`config.mk`:
```
export PLATFORM = asap7
export DESIGN_NAME = wash_phase_timer
export DESIGN_NICKNAME = d
export VERILOG_FILES = /design/src/rtl/wash_pkg.sv /design/src/rtl/tick_prescaler.sv /design/src/rtl/wash_phase_timer.sv
export SDC_FILE = /design/constraint.sdc
export NUM_CORES = 1
export LEC_CHECK = 0
export BUFFER_PORTS_ARGS = -buffer_cell BUFx2_ASAP7_75t_R
export CAP_MARGIN = 10
export CORE_UTILIZATION = 53
export CORNER = BC
export CTS_CLUSTER_DIAMETER = 10
export CTS_CLUSTER_SIZE = 20
export DETAILED_ROUTE_END_ITERATION = 7
export PLACE_DENSITY = 0.78
export SETUP_SLACK_MARGIN = 5.0
export SLEW_MARGIN = 20
export SYNTH_ARGS = -nofsm -noshare
export SYNTH_HDL_FRONTEND = slang
export SYNTH_SLANG_ARGS = --single-unit
```
`constraint.sdc`:
```
# times in ps, capacitances in fF
create_clock -name clk -period 220 [get_ports clk]
set_clock_uncertainty 10 [all_clocks]
set_input_delay 0 -clock clk [delete_from_list [all_inputs] [get_ports clk]]
set_output_delay 0 -clock clk [all_outputs]
set_load 3 [all_outputs]
```
`src/rtl/wash_pkg.sv`:
```
// Shared types and per-program phase durations (in prescaled ticks) for wash_phase_timer.
package wash_pkg;

    typedef enum logic [2:0] {
        PH_IDLE    = 3'd0,
        PH_ARMED   = 3'd1,
        PH_WASH    = 3'd2,
        PH_RINSE   = 3'd3,
        PH_SPIN    = 3'd4,
        PH_EXPIRED = 3'd5
    } phase_e;

    typedef enum logic [1:0] {
        PROG_QUICK      = 2'd0,
        PROG_NORMAL     = 2'd1,
        PROG_HEAVY      = 2'd2,
        PROG_RINSE_ONLY = 2'd3
    } prog_e;

    // Indexed by prog_e: QUICK, NORMAL, HEAVY, RINSE_ONLY.
    localparam int unsigned WASH_TICKS  [4] = '{2, 3, 5, 0};
    localparam int unsigned RINSE_TICKS [4] = '{1, 2, 4, 2};
    localparam int unsigned SPIN_TICKS  [4] = '{1, 2, 3, 2};

endpackage

```
`src/rtl/tick_prescaler.sv`:
```
// Divides clk by TICK_DIV into a single-cycle tick; clr restarts the count, hold freezes it.
module tick_prescaler #(
    parameter int TICK_DIV = 1000
) (
    input  logic clk,
    input  logic rst_n,
    input  logic clr_i,
    input  logic hold_i,
    output logic tick_o
);

    localparam int PW = (TICK_DIV > 1) ? $clog2(TICK_DIV) : 1;
    localparam logic [PW-1:0] LAST = PW'(TICK_DIV - 1);

    logic [PW-1:0] cnt_q, cnt_d;

    always_comb begin
        cnt_d  = cnt_q;
        tick_o = 1'b0;
        if (clr_i) begin
            cnt_d = '0;
        end else if (!hold_i) begin
            if (cnt_q == LAST) begin
                cnt_d  = '0;
                tick_o = 1'b1;
            end else begin
                cnt_d = cnt_q + PW'(1);
            end
        end
    end

    always_ff @(posedge clk or negedge rst_n) begin
        if (!rst_n) cnt_q <= '0;
        else        cnt_q <= cnt_d;
    end

endmodule

```
`src/rtl/wash_phase_timer.sv`:
```
// Phase timer beside the washing-machine FSM: times wash/rinse/spin and raises held timeout flags.
// Optional WASH_PHASE_TIMER_CFG_EN adds a runtime-writable duration register replacing the table.
module wash_phase_timer
    import wash_pkg::*;
#(
    parameter int TICK_DIV = 1000,
    parameter int CNT_W    = 12
) (
    input  logic             clk,
    input  logic             reset,
    input  logic             start,
    input  logic [1:0]       prog_sel,
    input  logic             pause,
    input  logic             soap_wash,
    input  logic             water_wash,
    input  logic             drain_value_on,
    input  logic             motor_on,
`ifdef WASH_PHASE_TIMER_CFG_EN
    input  logic             cfg_we,
    input  logic [1:0]       cfg_sel,
    input  logic [CNT_W-1:0] cfg_ticks,
`endif
    output logic             cycle_timeout,
    output logic             spin_timeout,
    output logic [2:0]       phase,
    output logic [CNT_W-1:0] remaining,
    output logic             busy
);

    function automatic logic [CNT_W-1:0] sat_ticks(input int unsigned v);
        longint unsigned lim;
        lim = (64'd1 << CNT_W) - 64'd1;
        if (64'(v) > lim) return '1;
        return CNT_W'(v);
    endfunction

    phase_e           state_q, state_d, src_q, src_d;
    prog_e            prog_q, prog_d;
    logic [CNT_W-1:0] cnt_q, cnt_d;
    logic             cyc_q, cyc_d, spin_q, spin_d;
    logic             load, tick, counting, phase_in;
    logic [CNT_W-1:0] wash_len, rinse_len, spin_len;
    logic [CNT_W-1:0] wash_tab [4];
    logic [CNT_W-1:0] rinse_tab [4];
    logic [CNT_W-1:0] spin_tab [4];

    for (genvar gi = 0; gi < 4; gi++) begin : g_tab
        assign wash_tab[gi]  = sat_ticks(WASH_TICKS[gi]);
        assign rinse_tab[gi] = sat_ticks(RINSE_TICKS[gi]);
        assign spin_tab[gi]  = sat_ticks(SPIN_TICKS[gi]);
    end

`ifdef WASH_PHASE_TIMER_CFG_EN
    logic [CNT_W-1:0] cfg_q [3];

    always_ff @(posedge clk or negedge reset) begin
        if (!reset) begin
            cfg_q[0] <= sat_ticks(WASH_TICKS[PROG_NORMAL]);
            cfg_q[1] <= sat_ticks(RINSE_TICKS[PROG_NORMAL]);
            cfg_q[2] <= sat_ticks(SPIN_TICKS[PROG_NORMAL]);
        end else if (cfg_we) begin
            case (cfg_sel)
                2'd0:    cfg_q[0] <= cfg_ticks;
                2'd1:    cfg_q[1] <= cfg_ticks;
                2'd2:    cfg_q[2] <= cfg_ticks;
                default: ;
            endcase
        end
    end

    assign wash_len  = cfg_q[0];
    assign rinse_len = cfg_q[1];
    assign spin_len  = cfg_q[2];
`else
    assign wash_len  = wash_tab[prog_q];
    assign rinse_len = rinse_tab[prog_q];
    assign spin_len  = spin_tab[prog_q];
`endif

    assign counting = (state_q == PH_WASH) || (state_q == PH_RINSE) || (state_q == PH_SPIN);

    // In EXPIRED the phase that timed out decides which input releases the flag.
    always_comb begin
        phase_e sel;
        sel      = (state_q == PH_EXPIRED) ? src_q : state_q;
        phase_in = 1'b0;
        case (sel)
            PH_WASH:  phase_in = soap_wash;
            PH_RINSE: phase_in = water_wash;
            PH_SPIN:  phase_in = drain_value_on && motor_on;
            default:  phase_in = 1'b0;
        endcase
    end

    tick_prescaler #(.TICK_DIV(TICK_DIV)) u_prescaler (
        .clk    (clk),
        .rst_n  (reset),
        .clr_i  (load),
        .hold_i (pause || !counting),
        .tick_o (tick)
    );

    always_comb begin
        state_d = state_q;
        prog_d  = prog_q;
        src_d   = src_q;
        cnt_d   = cnt_q;
        cyc_d   = cyc_q;
        spin_d  = spin_q;
        load    = 1'b0;
        if (!pause) begin
            case (state_q)
                PH_IDLE: begin
                    if (start) begin
                        prog_d  = prog_e'(prog_sel);
                        state_d = PH_ARMED;
                    end
                end
                PH_ARMED: begin
                    if (soap_wash) begin
                        state_d = PH_WASH;
                        cnt_d   = wash_len;
                        load    = 1'b1;
                    end else if (water_wash) begin
                        state_d = PH_RINSE;
                        cnt_d   = rinse_len;
                        load    = 1'b1;
                    end else if (drain_value_on && motor_on) begin
                        state_d = PH_SPIN;
                        cnt_d   = spin_len;
                        load    = 1'b1;
                    end
                end
                PH_WASH, PH_RINSE, PH_SPIN: begin
                    // An abort wins over an expiry landing on the same edge.
                    if (!phase_in) begin
                        state_d = PH_ARMED;
                        cnt_d   = '0;
                    end else if (cnt_q == '0) begin
                        state_d = PH_EXPIRED;
                        src_d   = state_q;
                        cyc_d   = (state_q != PH_SPIN);
                        spin_d  = (state_q == PH_SPIN);
                    end else if (tick) begin
                        cnt_d = cnt_q - CNT_W'(1);
                    end
                end
                PH_EXPIRED: begin
                    if (!phase_in) begin
                        state_d = (src_q == PH_SPIN) ? PH_IDLE : PH_ARMED;
                        cyc_d   = 1'b0;
                        spin_d  = 1'b0;
                    end
                end
                default: state_d = PH_IDLE;
            endcase
        end
    end

    always_ff @(posedge clk or negedge reset) begin
        if (!reset) begin
            state_q <= PH_IDLE;
            prog_q  <= PROG_QUICK;
            src_q   <= PH_IDLE;
            cnt_q   <= '0;
            cyc_q   <= 1'b0;
            spin_q  <= 1'b0;
        end else begin
            state_q <= state_d;
            prog_q  <= prog_d;
            src_q   <= src_d;
            cnt_q   <= cnt_d;
            cyc_q   <= cyc_d;
            spin_q  <= spin_d;
        end
    end

    assign cycle_timeout = cyc_q;
    assign spin_timeout  = spin_q;
    assign phase         = state_q;
    assign remaining     = counting ? cnt_q : '0;
    assign busy          = (state_q != PH_IDLE);

endmodule
```
`asap7_excerpts/config.mk`:
```
# From asap7/config.mk (excerpt)
# The design's config.mk overrides what is set with ?=.
export DONT_USE_CELLS          = *x1p*_ASAP7* *xp*_ASAP7*
export DONT_USE_CELLS          += SDF* ICG*
export MIN_ROUTING_LAYER       ?= M2
export MIN_CLK_ROUTING_LAYER   ?= M4
export MAX_ROUTING_LAYER       ?= M7
```
`asap7_excerpts/tech.lef`:
```
# From asap7/lef/asap7_tech_1x_201209.lef (excerpt)
LAYER M2
  TYPE ROUTING ;
  DIRECTION HORIZONTAL ;
  WIDTH 0.018 ;
  PITCH 0.045 0.036 ;
END M2
LAYER M3
  TYPE ROUTING ;
  DIRECTION VERTICAL ;
  PITCH 0.036 ;
  WIDTH 0.018 ;
END M3
LAYER M4
  TYPE ROUTING ;
  DIRECTION HORIZONTAL ;
  PITCH 0.048 ;
  WIDTH 0.024 ;
END M4
LAYER M5
  TYPE ROUTING ;
  DIRECTION VERTICAL ;
  PITCH 0.048 ;
  WIDTH 0.024 ;
END M5
LAYER M6
  TYPE ROUTING ;
  DIRECTION HORIZONTAL ;
  PITCH 0.064 ;
  WIDTH 0.032 ;
END M6
LAYER M7
  TYPE ROUTING ;
  DIRECTION VERTICAL ;
  PITCH 0.064 ;
  WIDTH 0.032 ;
  TYPE ROUTING ;
  DIRECTION VERTICAL ;
END M7
# From asap7/lef/asap7sc7p5t_28_R_1x_220121a.lef (excerpt)
SITE asap7sc7p5t
  CLASS CORE ;
  SIZE 0.054 BY 0.270 ;
END asap7sc7p5t
```
`asap7_excerpts/setRC.tcl`:
```
# From asap7/setRC.tcl (excerpt)
# kohm/um and fF/um, for estimates until the routed wires are extracted.
set_layer_rc -layer M2 -resistance 4.62311E-02 -capacitance 1.84542E-01
set_layer_rc -layer M3 -resistance 3.63251E-02 -capacitance 1.53955E-01
set_layer_rc -layer M4 -resistance 2.03083E-02 -capacitance 1.89434E-01
set_layer_rc -layer M5 -resistance 1.93005E-02 -capacitance 1.71593E-01
set_layer_rc -layer M6 -resistance 1.18619E-02 -capacitance 1.76146E-01
set_layer_rc -layer M7 -resistance 1.25311E-02 -capacitance 1.47030E-01
set_wire_rc -signal -resistance 3.23151E-02 -capacitance 1.73323E-01
set_wire_rc -clock -resistance 5.13971E-02 -capacitance 1.44549E-01
```
`asap7_excerpts/cells.lib`:
```
/* An excerpt, not the whole library; the values are those that the flow read. Cells: for some kinds
   of gate, the type with the most total area after synthesis of run 1. It also covers part of the
   worst setup path after synthesis of run 1. Delay tables are given for some arcs of that path, cut
   to the rows and columns near its slews and loads. Further tables are examples, with their first
   few index points only. All files have the units and conditions of the first. Everything else is
   left out. */
/* asap7/lib/NLDM/asap7sc7p5t_AO_RVT_FF_nldm_211120.lib.gz */
library (asap7sc7p5t_AO_RVT_FF_nldm_211120) {
  delay_model : table_lookup;
  capacitive_load_unit (1,ff);
  leakage_power_unit : "1pW";
  time_unit : "1ps";
  voltage_unit : "1V";
  nom_temperature : 0;
  nom_voltage : 0.77;
  operating_conditions (PVT_0P77V_0C) {
    process : 1;
    temperature : 0;
    voltage : 0.77;
  }
  lu_table_template (delay_template_7x7_x1) {
    variable_1 : input_net_transition;
    variable_2 : total_output_net_capacitance;
  }
  cell (AO21x1_ASAP7_75t_R) {
    area : 0.08748;
    leakage_power () {
      value : 82.0151;
    }
    pin (Y) {
      direction : output;
      function : "(A1 * A2) + (B)";
    }
    pin (A1) {
      direction : input;
      capacitance : 0.620008;
    }
    pin (A2) {
      direction : input;
      capacitance : 0.634173;
    }
    pin (B) {
      direction : input;
      capacitance : 0.634463;
    }
  }
  cell (AO21x2_ASAP7_75t_R) {
    area : 0.10206;
    pin (Y) {
      direction : output;
      function : "(A1 * A2) + (B)";
      timing () {
        related_pin : "A1";
        timing_sense : positive_unate;
        timing_type : combinational;
        cell_fall (delay_template_7x7_x1) {
          index_1 ("20, 40, 80");
          index_2 ("2.88, 5.76");
          values ( \
            "24.496, 28.6071", \
            "29.7824, 33.9619", \
            "37.1322, 41.4537" \
          );
        }
      }
    }
    pin (A1) {
      direction : input;
      capacitance : 0.619635;
    }
    pin (A2) {
      direction : input;
      capacitance : 0.635558;
    }
    pin (B) {
      direction : input;
      capacitance : 0.635811;
    }
  }
}
/* asap7/lib/NLDM/asap7sc7p5t_SIMPLE_RVT_FF_nldm_211120.lib.gz */
library (asap7sc7p5t_SIMPLE_RVT_FF_nldm_250407) {
  lu_table_template (delay_template_7x7) {
    variable_1 : input_net_transition;
    variable_2 : total_output_net_capacitance;
  }
  power_lut_template (power_template_7x7) {
    variable_1 : input_transition_time;
    variable_2 : total_output_net_capacitance;
  }
  cell (AND2x2_ASAP7_75t_R) {
    area : 0.08748;
    cell_leakage_power : 91.3895;
    leakage_power () {
      value : 91.3895;
    }
    pin (Y) {
      direction : output;
      function : "(A * B)";
      internal_power () {
        related_pin : "B";
        rise_power (power_template_7x7) {
          index_1 ("5, 10");
          index_2 ("1.44, 2.88, 5.76");
          values ( \
            "0.577474, 0.596758, 0.615319", \
            "0.568742, 0.585598, 0.606037" \
          );
        }
      }
    }
    pin (A) {
      direction : input;
      capacitance : 0.565527;
    }
    pin (B) {
      direction : input;
      capacitance : 0.577011;
    }
  }
  cell (AND3x4_ASAP7_75t_R) {
    area : 0.20412;
    pin (Y) {
      direction : output;
      function : "(A * B * C)";
      timing () {
        related_pin : "B";
        timing_sense : positive_unate;
        timing_type : combinational;
        cell_rise (delay_template_7x7) {
          index_1 ("10, 20");
          index_2 ("2.88, 5.76, 11.52");
          values ( \
            "21.4105, 24.361, 29.2578", \
            "23.5079, 26.4497, 31.3484" \
          );
        }
      }
    }
    pin (A) {
      direction : input;
      capacitance : 1.08526;
    }
    pin (B) {
      direction : input;
      capacitance : 1.04071;
    }
    pin (C) {
      direction : input;
      capacitance : 1.07619;
    }
  }
  cell (OR4x1_ASAP7_75t_R) {
    area : 0.10206;
    pin (Y) {
      direction : output;
      function : "(A) + (B) + (C) + (D)";
      timing () {
        related_pin : "C";
        timing_sense : positive_unate;
        timing_type : combinational;
        cell_fall (delay_template_7x7) {
          index_1 ("10, 20, 40");
          index_2 ("1.44, 2.88");
          values ( \
            "28.7735, 33.4832", \
            "30.5369, 35.2469", \
            "33.6204, 38.3894" \
          );
        }
      }
    }
    pin (A) {
      direction : input;
      capacitance : 0.65693;
    }
    pin (B) {
      direction : input;
      capacitance : 0.613645;
    }
    pin (C) {
      direction : input;
      capacitance : 0.612334;
    }
    pin (D) {
      direction : input;
      capacitance : 0.630443;
    }
  }
  cell (XOR2x2_ASAP7_75t_R) {
    area : 0.16038;
    pin (Y) {
      direction : output;
      function : "(A * !B) + (!A * B)";
      timing () {
        related_pin : "B";
        timing_sense : non_unate;
        timing_type : combinational;
        cell_rise (delay_template_7x7) {
          index_1 ("10, 20, 40, 80");
          index_2 ("1.44, 2.88");
          values ( \
            "25.3921, 28.0178", \
            "28.3523, 30.9757", \
            "32.7811, 35.3928", \
            "39.2371, 41.8523" \
          );
        }
      }
    }
    pin (A) {
      direction : input;
      capacitance : 0.995826;
    }
    pin (B) {
      direction : input;
      capacitance : 1.08174;
    }
  }
}
/* asap7/lib/NLDM/asap7sc7p5t_SEQ_RVT_FF_nldm_220123.lib */
library (asap7sc7p5t_SEQ_RVT_FF_nldm_220123) {
  power_lut_template (passive_power_template_7x1) {
    variable_1 : input_transition_time;
  }
  cell (DFFASRHQNx1_ASAP7_75t_R) {
    area : 0.37908;
    leakage_power () {
      value : 190.671;
    }
    pin (QN) {
      direction : output;
      function : "IQN";
    }
    pin (CLK) {
      direction : input;
      capacitance : 0.503152;
      internal_power () {
        when : "(!D * !RESETN * !SETN * !QN)";
        rise_power (passive_power_template_7x1) {
          index_1 ("5, 10");
          values ( \
            "0.3345, 0.32966" \
          );
        }
      }
    }
    pin (D) {
      direction : input;
      capacitance : 0.623429;
    }
    pin (RESETN) {
      direction : input;
      capacitance : 0.802909;
    }
    pin (SETN) {
      direction : input;
      capacitance : 1.16446;
    }
    ff (IQN,IQNN) {
      clear : "!SETN";
      clocked_on : "CLK";
      next_state : "!D";
      preset : "!RESETN";
    }
  }
}
```
### Cells and area after synthesis of run 1, for the excerpt's cell types

Instances and area
* DFFASRHQNx1: number 32, area of all instances 12.131 um^2
* AND2x2: number 23, area of all instances 2.012 um^2
* AO21x1: number 16, area of all instances 1.400 um^2
* AO21x2: number 4, area of all instances 0.408 um^2
* OR4x1: number 4, area of all instances 0.408 um^2
* AND3x4: number 1, area of all instances 0.204 um^2
* XOR2x2: number 1, area of all instances 0.160 um^2
* other types (34): number 161, area of all instances 15.513 um^2
* all cells: number 242, area of all instances 32.236 um^2

### Slew, load and delay along the worst setup path after synthesis of run 1

Ideal clock, no wire load.

* path type: flip-flop to flip-flop
* clock arrival at the launching flip-flop: 0.0 ps

Arcs
* DFFASRHQNx1: pins CLK to QN, edge in and out rise to rise, input slew 0.0 ps, fanout 3, load capacitance 2.63 fF, arc delay 43.7 ps, arrival at the output 43.7 ps
* BUFx3: pins A to Y, edge in and out rise to rise, input slew 25.8 ps, fanout 10, load capacitance 7.38 fF, arc delay 23.0 ps, arrival at the output 66.7 ps
* AND3x4: pins B to Y, edge in and out rise to rise, input slew 18.2 ps, fanout 3, load capacitance 3.84 fF, arc delay 24.1 ps, arrival at the output 90.8 ps
* NOR2x2: pins A to Y, edge in and out rise to fall, input slew 11.9 ps, fanout 10, load capacitance 9.27 fF, arc delay 18.5 ps, arrival at the output 109.3 ps
* AO21x2: pins A1 to Y, edge in and out fall to fall, input slew 27.8 ps, fanout 6, load capacitance 3.78 fF, arc delay 27.9 ps, arrival at the output 137.2 ps
* OR4x1: pins C to Y, edge in and out fall to fall, input slew 14.1 ps, fanout 3, load capacitance 2.76 fF, arc delay 33.8 ps, arrival at the output 171.0 ps
* XOR2x2: pins B to Y, edge in and out fall to rise, input slew 20.3 ps, fanout 1, load capacitance 0.58 fF, arc delay 26.8 ps, arrival at the output 197.8 ps
* AND2x2: pins B to Y, edge in and out rise to rise, input slew 6.7 ps, fanout 1, load capacitance 0.62 fF, arc delay 13.6 ps, arrival at the output 211.4 ps

* data arrival time: 211.4 ps
* data required time: 195.4 ps
* path slack: -16.1 ps

==> results.md, run 1 <==
* Status: finished, violations left
* Failing checks: hold timing, setup timing
* Design area at roughly 48 um^2
* Fraction of layout cells with a size suffix above 1 at 50.0%
* Vias per Instance at 6.61
* DR WL M4 at ~70 um
* Remaining global-route overflow at 0
* Setup TNS Final at -65.2 ps
* Vias at 2960
* DIE AREA at about 96 um^2
* Post-synthesis compound-gate area fraction at between 20% and 30%
* Startpoint Class: flop
* R2r setup slk at -6 ps
* CORE AREA at roughly 58 um^2
* Nets@finish at roughly 400
* First-pass GRT wire length at ~1.3 mm
* CP endpoint kind: flop
* Count of different cell masters after synthesis at about 40
* Final Hold Fails at 4
* TritonCTS Buffers at 5
* Max-Cap Viols at 0
* Simple-Gate Fraction of Synth Area at 28.4%
* Final total power at roughly 1600 uW
* Crit path max-delay family: compound AO/OA/AOI/OAI gates
* Cell Area, Synth at ~32 um^2
* Maximum buffer depth of the clock tree at 2
* Area growth syn-to-layout at 47.4%
* Peak Freq at about 4400 MHz
* Largest family of logic cells by synthesized area: simple AND/OR/NAND/NOR gates
* CP max FO at 4
* M3 WL at ~430 um
* Syn Area/Cell at roughly 0.13 um^2
* Top-level I/O count at 28
* Power Dens Cells at around 35000 mW/mm^2
* Max IR drop VDD at around 0.0084 V
* Crit path cell chain: BUFx3, AND3x4, OAI21x1, BUFx3, NOR3x2, OA31x2, BUFx6f, OAI21x1, AO22x1
* Share of the synthesized area in the top cell type at between 30 and 40%
* Final hold slack at -2.79 ps
* Setup violators final at 28
* Clock sink total at 32
* IO Port Bufs at 27
* Vias in the first global route at ~2900
* Die height at between 9 and 10 um
* Total Wirelength at 777 um
* XOR/XNOR Fraction of Synth Area at less than 1%
* Synth area leaders: DFFASRHQNx1 (38%), AND2x2 (6.2%), AO21x1 (4.3%)
* Period minus WS final at approximately 230 ps
* Clk slew on worst S/H paths at approximately 23 ps
* CTS tree: done
* Synth warn at 1
* Clock Power Share at between 8 and 9%
* Flop pwr share at 17.9%
* Slew HR at 65.6%
* Final antenna diode count at 0
* P_int at 965 uW
* Largest area contributor in the netlist: DFFASRHQNx1
* Final Non-Filler Cells at about 450
* GRT Util Overall at slightly above 10%
* Drt first-iter violations at 57
* Final GP Congestion at 0.576
* WL/cell at around 1.7 um
* Switch Pwr at between 600 and 700 uW
* FF-to-FF Start: phase[1]
* Crit Path Category: flop to flop
* Worst skew pair latency at 37 ps
* Ys flop type: DFFASRHQNx1
* Row Count at 28
* Die width at roughly 9.8 um
* DRC at 0
* Async SR Flop Fraction at between 90% and 100%
* Arr. time, crit path at 240 ps
* Cell count after placement at ~400
* M2 wire length at between 200 and 300 um
* Adder-Cell Fraction of Synth Area at 0%
* Post-Synthesis Cells at 242
* RSZ-0062 raised after global routing: true
* RR Endpoint: cnt_q[5]
* Worst path bufs/invs at 3
* Worst Hold Class: primary input to async pin
* Largest net degree at the start of global routing at 33
* Htree depth at 2
* Seq cells post-synth at 32
* FF-to-FF path depth at 9
* Worst path slowest cell: DFFASRHQNx1
* Fin crit share at 103%
* Post-route ant nets at 0
* Comb pwr share at 73.8%
* Actual slew at the worst max-slew pin at around 110 ps
* Worst Path Required at about 230 ps
* DP Wirelength at between 500 and 600 um
* Slew Limit Fails at 0
* Final WS setup at -5.58 ps
* Lkg Pwr at between 0.03 and 0.04 uW
* Max incr delay on CP at about 54 ps
* Post-DP Area at 41.0 um^2
* Seq/Total Area, Yosys at approximately 38%
* 1st-pass router iterations at 3
* Starting Density at between 50 and 60%
* Switch share at just over 40%
* CTS Root Cell: BUFx2
[per-stage QoR]
stage               worst slack [ps]  utilization (%)
floorplan                      -14.1                -
global placement              -0.908             70.3
detailed placement             -6.18             70.3
CTS                            -4.73             80.4
global route                   -9.48             81.4
finish                         -5.58             81.4
[per-layer routing]
layer,track usage [%],share of wire (%),vias to the layer above
M1,-,-,1121
M2,20.7,33,1607
M3,23.3,55,203
M4,2.35,9.0,29
M5,2.79,3.0,0
M6,0,0,0
M7,0,0,-
[worst max-delay path by stage]
| stage | start | end | cells past startpoint |
|---|---|---|---|
| 3_5_place_dp | phase[2] | cnt_q[8] | 8 |
| 5_1_grt | phase[1] | cnt_q[5] | 9 |
| 6_report | phase[1] | cnt_q[5] | 9 |
| 3_3_place_gp | phase[0] | phase[0] | 8 |
| 4_1_cts | phase[2] | cnt_q[8] | 8 |
| 2_1_floorplan | phase[2] | u_prescaler.cnt_q[6] | 8 |
[cell usage in the layout (no fill, tap or decap), types with 2 or more instances in the layout]
| cell type | instances |
|---|---|
| AND2x2 | 10 |
| AND2x4 | 14 |
| AND3x1 | 15 |
| AND4x1 | 4 |
| AO21x1 | 16 |
| AO21x2 | 4 |
| AO221x1 | 2 |
| AO22x1 | 2 |
| AO32x1 | 6 |
| AOI21x1 | 8 |
| BUFx2 | 42 |
| BUFx3 | 57 |
| BUFx6f | 25 |
| DFFASRHQNx1 | 32 |
| INVx1 | 25 |
| NAND2x1 | 12 |
| NOR2x1 | 7 |
| OA211x2 | 7 |
| OA21x2 | 11 |
| OAI21x1 | 12 |
| OAI22x1 | 4 |
| OR2x2 | 7 |
| OR3x1 | 11 |
| OR3x2 | 2 |
| OR4x1 | 4 |
| OR5x1 | 2 |
| TIEHIx1 | 32 |
[final cells by class]
| cell class | instances | area, um^2 |
|---|---|---|
| fillers | 248 | 10.9 |
| flip-flops and latches | 32 | 12.1 |
| multi-input cells | 173 | 18.8 |
| well taps | 56 | 1.63 |
| inverters | 28 | 1.34 |
| clock buffers | 8 | 0.685 |
| tie cells | 32 | 1.40 |
| repair buffers | 119 | 11.6 |
[state kept, by name, summed over array words and instances (netlist names)]
register / flops
cnt_q: 12
u_prescaler.cnt_q: 10
phase: 3
src_q: 3
prog_q: 2
cycle_timeout: 1
spin_timeout: 1
[worst reg2reg max path: cells and delay by family (launching register included)]
kind | cells | stage delay [ps]
buffers and inverters | 3 | 56
AO/OA/AOI/OAI | 4 | 64
flip-flops | 1 | 54
AND/OR/NAND/NOR | 2 | 29
[synth_stat cells (3+ instances only)]
| master | instances |
|---|---|
| BUFx3 | 3 |
| AOI21x1 | 8 |
| OR3x1 | 13 |
| OAI22x1 | 4 |
| NOR2x1 | 7 |
| AO221x1 | 3 |
| AND3x1 | 15 |
| OA21x2 | 11 |
| AO21x2 | 4 |
| AND4x1 | 4 |
| AO21x1 | 16 |
| OAI21x1 | 12 |
| AO32x1 | 6 |
| DFFASRHQNx1 | 32 |
| OR2x2 | 7 |
| NAND2x1 | 13 |
| AND2x2 | 23 |
| OR4x1 | 4 |
| INVx1 | 25 |
| OA211x2 | 7 |
[kinds of logic after synthesis]
family	after synthesis
buf+inv	36
simple gates	96
flops	32
other cells	1
compound gates	75
xor+xnor	2
[power groups by stage]
stage | clock network (uW) | logic, uW | registers (uW)
global placement | 0 | 948 | 296
floorplan | 0 | 661 | 309
global route | 141 | 1250 | 297
CTS | 136 | 1170 | 293
detailed placement | 0 | 956 | 298
finish | 136 | 1210 | 294
[repair_timing]
| action | CTS | global route |
|---|---|---|
| hold endpoints to repair | 41 | 0 |
| resized for setup | 47 | 5 |
| hold buffers | 20 | 0 |
| pin swaps | 22 | 10 |
| setup buffers | 18 | 4 |
| gates cloned | 2 | 0 |
| endpoints found under the setup margin | 32 | 40 |
Power figures use the tool's default switching activity.
==> run 2: changes to the inputs <==
--- a/config.mk
+++ b/config.mk
@@ -7,12 +7,13 @@
 export LEC_CHECK = 0
 export BUFFER_PORTS_ARGS = -buffer_cell BUFx2_ASAP7_75t_R
 export CAP_MARGIN = 10
-export CORE_UTILIZATION = 53
+export CORE_UTILIZATION = 55
 export CORNER = BC
+export CTS_BUF_LIST = BUFx2_ASAP7_75t_R BUFx4_ASAP7_75t_R BUFx8_ASAP7_75t_R
 export CTS_CLUSTER_DIAMETER = 10
 export CTS_CLUSTER_SIZE = 20
 export DETAILED_ROUTE_END_ITERATION = 7
-export PLACE_DENSITY = 0.78
+export PLACE_DENSITY = 0.8
 export SETUP_SLACK_MARGIN = 5.0
 export SLEW_MARGIN = 20
 export SYNTH_ARGS = -nofsm -noshare
==> results.md, run 2 (synthesis gave the netlist of run 1 again) <==
* Max IR drop VDD at between 0.009 and 0.01 V
* Die height at between 9 and 10 um
* Crit Path Category: flop to flop
* Slew Limit Fails at 0
* Startpoint Class: flop
* CORE AREA at between 50 and 60 um^2
* Final GP Congestion at 0.571
* FF-to-FF Start: phase[1]
* Total Wirelength at roughly 720 um
* Clock sink total at 32
* M2 wire length at about 250 um
* Maximum buffer depth of the clock tree at 2
* First-pass GRT wire length at between 1 and 1.5 mm
* CTS Root Cell: BUFx2
* DP Worst Slack at -2.91 ps
* IO Port Bufs at 27
* Min-Delay Endpoint: spin_timeout
* Top Registers: cnt_q x12, u_prescaler.cnt_q x10
* CTS tree: done
* Final antenna diode count at 0
* Largest register by flop count: cnt_q
* 1st-pass router iterations at 4
* DR WL M4 at 71 um
* Worst Path Required at ~230 ps
* Period minus WS final at ~220 ps
* WL/cell at between 1.5 and 2 um
* RR Endpoint: cnt_q[1]
* Top-level I/O count at 28
* Peak Freq at approximately 4500 MHz
* Area of the multi-input gates at 18.2 um^2
* Largest net degree at the start of global routing at 33
* Clk slew on worst S/H paths at 23 ps
* Setup violators final at 8
* Nets@finish at 397
* Area growth syn-to-layout at 40.9%
* Fin crit share at 101%
* Worst Hold Path Cells at 5
* FF-to-FF path depth at 7
* Arr. time, crit path at 235 ps
* Row Count at 28
* Vias at 2843
* Remaining global-route overflow at 0
* Starting Density at 56.0%
* Commonest non-fill, non-tap cell in the layout: BUFx2
* DIE AREA at 93.2 um^2
* Most frequent cells in the layout: BUFx2 (56), BUFx3 (54), DFFASRHQNx1 (32), TIEHIx1 (32), INVx1 (25)
* Drt first-iter violations at between 40 and 50
* CP endpoint kind: flop
* TritonCTS Buffers at 5
* Utilization after layout at slightly below 80%
* Max-Cap Viols at 0
* FF/Latch Area at between 10 and 15 um^2
* M3 WL at 372 um
* GRT Util Overall at about 9.9%
* RSZ-0062 raised after global routing: true
* Final Hold Fails at 0
* CP max FO at 6
* DRC at 0
* Worst skew pair latency at roughly 38 ps
* Design area at approximately 45 um^2
* Setup TNS Final at -10.5 ps
* Post-route ant nets at 0
* Die width at between 9 and 10 um
* Vias in the first global route at approximately 2600
* Number of flip-flops in the largest register at 12
* Final WS setup at -2.15 ps
* Lkg Pwr at 0.0274 uW
* DP Wirelength at 523 um
* Power Dens Cells at about 34000 mW/mm^2
* Post-DP Area at just over 40 um^2
* Fraction of layout cells with a size suffix above 1 at between 50% and 60%
* Vias per Instance at around 6.4
* Fillcell total at between 200 and 300
* Htree depth at 2
* Failing checks: setup timing
* Slew HR at a little under two thirds
* R2r setup slk at -2 ps
* Worst Hold Class: primary input to flop
* Status: finished, violations left
* Hold path start: pause
* Actual slew at the worst max-slew pin at 117 ps
* CP startpoint: phase[1]
## run 2: changes by cell type in the layout (fill, tap and decap cells not counted), moves of 3 or more
cell	previous run	this run
AND2x2	10	21
AND2x4	14	3
BUFx2	42	56
BUFx3	57	54
BUFx6f	25	12
## run 2: area by class of cell
| type | instances | area share, % |
|---|---|---|
| well taps | 56 | 3.59 |
| tie cells | 32 | 3.08 |
| clock buffers | 8 | 1.51 |
| repair buffers | 115 | 22.1 |
| multi-input cells | 173 | 40.1 |
| flip-flops and latches | 32 | 26.7 |
| inverters | 28 | 2.95 |
## run 2: routing by layer
layer | global-route usage [%] | up-vias | share of wire, %
M1 | - | 1112 | -
M2 | 21.5 | 1526 | 34
M3 | 21.0 | 178 | 52
M4 | 2.22 | 27 | 9.8
M5 | 3.36 | 0 | 4.0
M6 | 0 | 0 | 0
M7 | 0 | - | 0
## run 2: repair_timing
action,in CTS,in global routing
setup endpoints to repair,31,35
gates resized for setup,13,1
hold endpoints to repair,41,4
setup buffers,14,9
cloned,0,1
hold buffers,20,1
pin swaps,25,9
## run 2: worst max-delay path: stages (launching register included)
cell and delay (ps):
DFFASRHQNx1 54, BUFx3 22, AND3x1 12, OA22x2 19, AOI21x1 20, OA31x2 33
BUFx6f 16, AO32x1 19
## run 2: how the worst max path moves through the flow
stage	to	slack (ps)	cells after the start
5_1_grt	cnt_q[10]	-6	8
4_1_cts	cnt_q[10]	-0.5	8
3_5_place_dp	cnt_q[4]	-3	8
6_report	cnt_q[1]	-2	7
3_3_place_gp	cnt_q[4]	0.4	8
2_1_floorplan	u_prescaler.cnt_q[6]	-14	8
## run 2: where the power goes
part	total, uW	switching [uW]	internal [uW]	leakage, uW
Combinational	1100	525	577	0.0235
Sequential	292	42.9	249	0.00347
Clock	135	72.3	62.4	0.000457
Total	1530	641	888	0.0274
## run 2: per-stage QoR
step,total power [uW],instances,hold WS (ps)
5_1_grt,1570,444,2.99
4_1_cts,1470,433,0.664
2_1_floorplan,970,273,-26.9
3_5_place_dp,1230,391,4.93
6_report,1530,444,2.22
3_3_place_gp,1220,391,4.83
==> run 3: changes to the inputs <==
--- a/config.mk
+++ b/config.mk
@@ -18,4 +18,6 @@
 export SLEW_MARGIN = 20
 export SYNTH_ARGS = -nofsm -noshare
 export SYNTH_HDL_FRONTEND = slang
+export SYNTH_HIERARCHICAL = 1
+export SYNTH_MINIMUM_KEEP_SIZE = 0
 export SYNTH_SLANG_ARGS = --single-unit
==> results.md, run 3 <==
* Post-route ant nets at 0
* DRC at 0
* CP endpoint kind: flop
* M3 Use GR at 20.7%
* WL/cell at about 1.9 um
* CTS tree: done
* Cell Area, Synth at between 30 and 40 um^2
* Synth area leaders: DFFASRHQNx1 (36%), AND2x2 (5.9%), AO21x1 (3.9%)
* Async SR Flop Fraction at 100%
* DIE AREA at around 97 um^2
* Max incr delay on CP at about 50 ps
* Clock sink total at 32
* Actual slew at the worst max-slew pin at 115 ps
* Largest area contributor in the netlist: DFFASRHQNx1
* Stages on the worst setup path at 11
* Drt first-iter violations at 68
* RR Endpoint: cnt_q[9]
* Utilization after layout at approximately four fifths
* Htree depth at 2
* Routing usage on M2 at a little over a fifth
* Die height at around 10 um
* Die width at a little under 10 um
* Share of the synthesized area in the top cell type at a little over a third
* Final GP Congestion at approximately 0.53
* Largest register by flop count: cnt_q
* Worst skew pair latency at 39 ps
* TritonCTS Buffers at 5
* Area growth syn-to-layout at 40.6%
* Remaining global-route overflow at 0
* Failing checks: setup timing
* Worst path bufs/invs at 2
* Seq cells post-synth at 32
* Vias per Instance at around 7.0
* Worst Path Required at 246 ps
* Crit Path Category: flop to flop
* GRT Util Overall at roughly 9.9%
* Maximum buffer depth of the clock tree at 2
* Final antenna diode count at 0
* Syn Area/Cell at roughly 0.14 um^2
* Clk slew on worst S/H paths at approximately 24 ps
* Nets@finish at around 380
* Fillcell total at between 200 and 250
* Max-Cap Viols at 0
* Max IR drop VDD at slightly above 0.008 V
* Most frequent cells in the layout: BUFx3 (49), BUFx2 (37), DFFASRHQNx1 (32), TIEHIx1 (32), INVx1 (22)
* M4 Use GR at under 10%
* Setup violators final at 41
* Commonest cells in the synthesized netlist: DFFASRHQNx1 (32), INVx1 (25), AND2x2 (23)
* Most common cell in the netlist: DFFASRHQNx1
* Fin crit share at 127%
* Peak Freq at ~3600 MHz
* Vias in the first global route at ~2700
* Startpoint Class: flop
* Seq/Total Area, Yosys at a little over a third
* Power Dens Cells at 32300 mW/mm^2
* Commonest non-fill, non-tap cell in the layout: BUFx3
* CTS Root Cell: BUFx2
* FF-to-FF path depth at 11
* FF-to-FF Start: phase[2]
* Fraction of layout cells with a size suffix above 1 at a little over half
* Vias at roughly 3000
* Starting Density at between 50 and 60%
* Top-level I/O count at 28
* CORE AREA at approximately 60 um^2
* Lkg Pwr at approximately 0.03 uW
* CP max FO at 6
* DP Worst Slack at -46.1 ps
* Number of flip-flops in the largest register at 12
* 1st-pass router iterations at 4
* Crit path max-delay family: simple AND/OR/NAND/NOR gates
* R2r setup slk at -59 ps
* Top Registers: cnt_q x12, u_prescaler/cnt_q x10
* Worst path slowest cell: DFFASRHQNx1
* Crit path cell chain: BUFx3, INVx5, AND3x1, OR2x6, OR4x2, OR4x1, NOR2x1, AND2x4, NOR2x2, AO21x2, AO221x2
* First-pass GRT wire length at around 1.2 mm
* Layer carrying the most global-route usage: M2
* RSZ-0062 raised after global routing: true
* Arr. time, crit path at a little over 300 ps
* Slew HR at 64.0%
* CP Capture Point: cnt_q[9]
* Ys flop type: DFFASRHQNx1
* Status: finished, violations left
* CP startpoint: phase[2]
* Final Hold Fails at 0
* Worst Hold Class: primary input to flop
* Post-Synthesis Cells at about 240
* Final WS setup at -59.4 ps
* Total Wirelength at between 800 and 900 um
* Slew Limit Fails at 0
* Period minus WS final at between 200 and 300 ps
* Synth warn at 33
* IO Port Bufs at 27
* DP Wirelength at 547 um
* Count of different cell masters after synthesis at 42
* Row Count at 28
* Largest net degree at the start of global routing at 33
-- run 3: cell types whose count changed after synthesis, sizes merged, moves of 4 or more --
| cell | delta |
|---|---|
| AO21 | -5 |
| AO32 | -5 |
| AO221 | +8 |
| OA21 | -5 |
| AND5 | +7 |
| AND3 | -4 |
-- run 3: power breakdown --
group	total [uW]	switching, uW	internal, uW
sequential	296	51.6	245
combinational	1110	536	574
clock	134	79.9	54.0
total	1540	667	872
-- run 3: through the flow --
stage / TNS, ps / cell area (um^2) / total power [uW] / hold WS, ps / instances
after floorplan: -994 / 36.0 / 1030 / -26.9 / 272
after global placement: -703 / 42.7 / 1240 / 4.90 / 393
after detailed placement: -755 / 42.7 / 1250 / 4.94 / 393
after CTS: -1008 / 46.8 / 1480 / 1.23 / 425
after global routing: -1739 / 47.6 / 1580 / 3.26 / 431
final: -1585 / 47.6 / 1540 / 4.21 / 431
-- run 3: worst min-delay path, delay by kind of cell --
family / cells / cell delay [ps]
AOI/OAI and AO/OA: 2 / 37
buffers and inverters: 2 / 22
and+or+nand+nor: 1 / 7
-- run 3: logic make-up after synthesis --
group,Yosys count,share of synthesized area [%]
and+or+nand+nor,99,28.8
AOI/OAI and AO/OA,68,25.9
buffers and inverters,36,6.84
DFF,32,35.8
xor gates and xnor gates,5,2.37
other,2,0.258
-- run 3: routing by layer --
metal / share of wire [%] / wire (um)
M7: 0 / 0
M5: 2.1 / 17
M2: 33 / 272
M3: 53 / 438
M4: 11 / 94
M6: 0 / 0
-- run 3: worst min path at each step --
stage,slack [ps],cells past startpoint,startpoint,endpoint
finish,4,5,start,phase[1]
global route,3,5,start,phase[1]
CTS,1,4,reset,src_q[2]
detailed placement,5,2,prog_sel[0],prog_q[0]
global placement,5,2,prog_sel[0],prog_q[0]
floorplan,-27,0,reset,cnt_q[0]
-- run 3: cell type report --
| cell class | count | area (um^2) | share of cell area (%) |
|---|---|---|---|
| inverter | 28 | 1.37 | 2.88 |
| clock buffer | 6 | 0.539 | 1.13 |
| clock inverter | 2 | 0.117 | 0.245 |
| tie | 32 | 1.40 | 2.94 |
| timing repair buffer | 103 | 9.91 | 20.8 |
| multi-input combinational | 172 | 20.5 | 43.1 |
| sequential | 32 | 12.1 | 25.5 |
| tap | 56 | 1.63 | 3.43 |
-- run 3: timing repair --
action,4_1_cts,5_1_grt
pin swaps,14,9
resized for setup,41,8
setup endpoints to repair,37,42
hold buffers,16,1
setup buffers,8,6
hold endpoints to repair,37,1
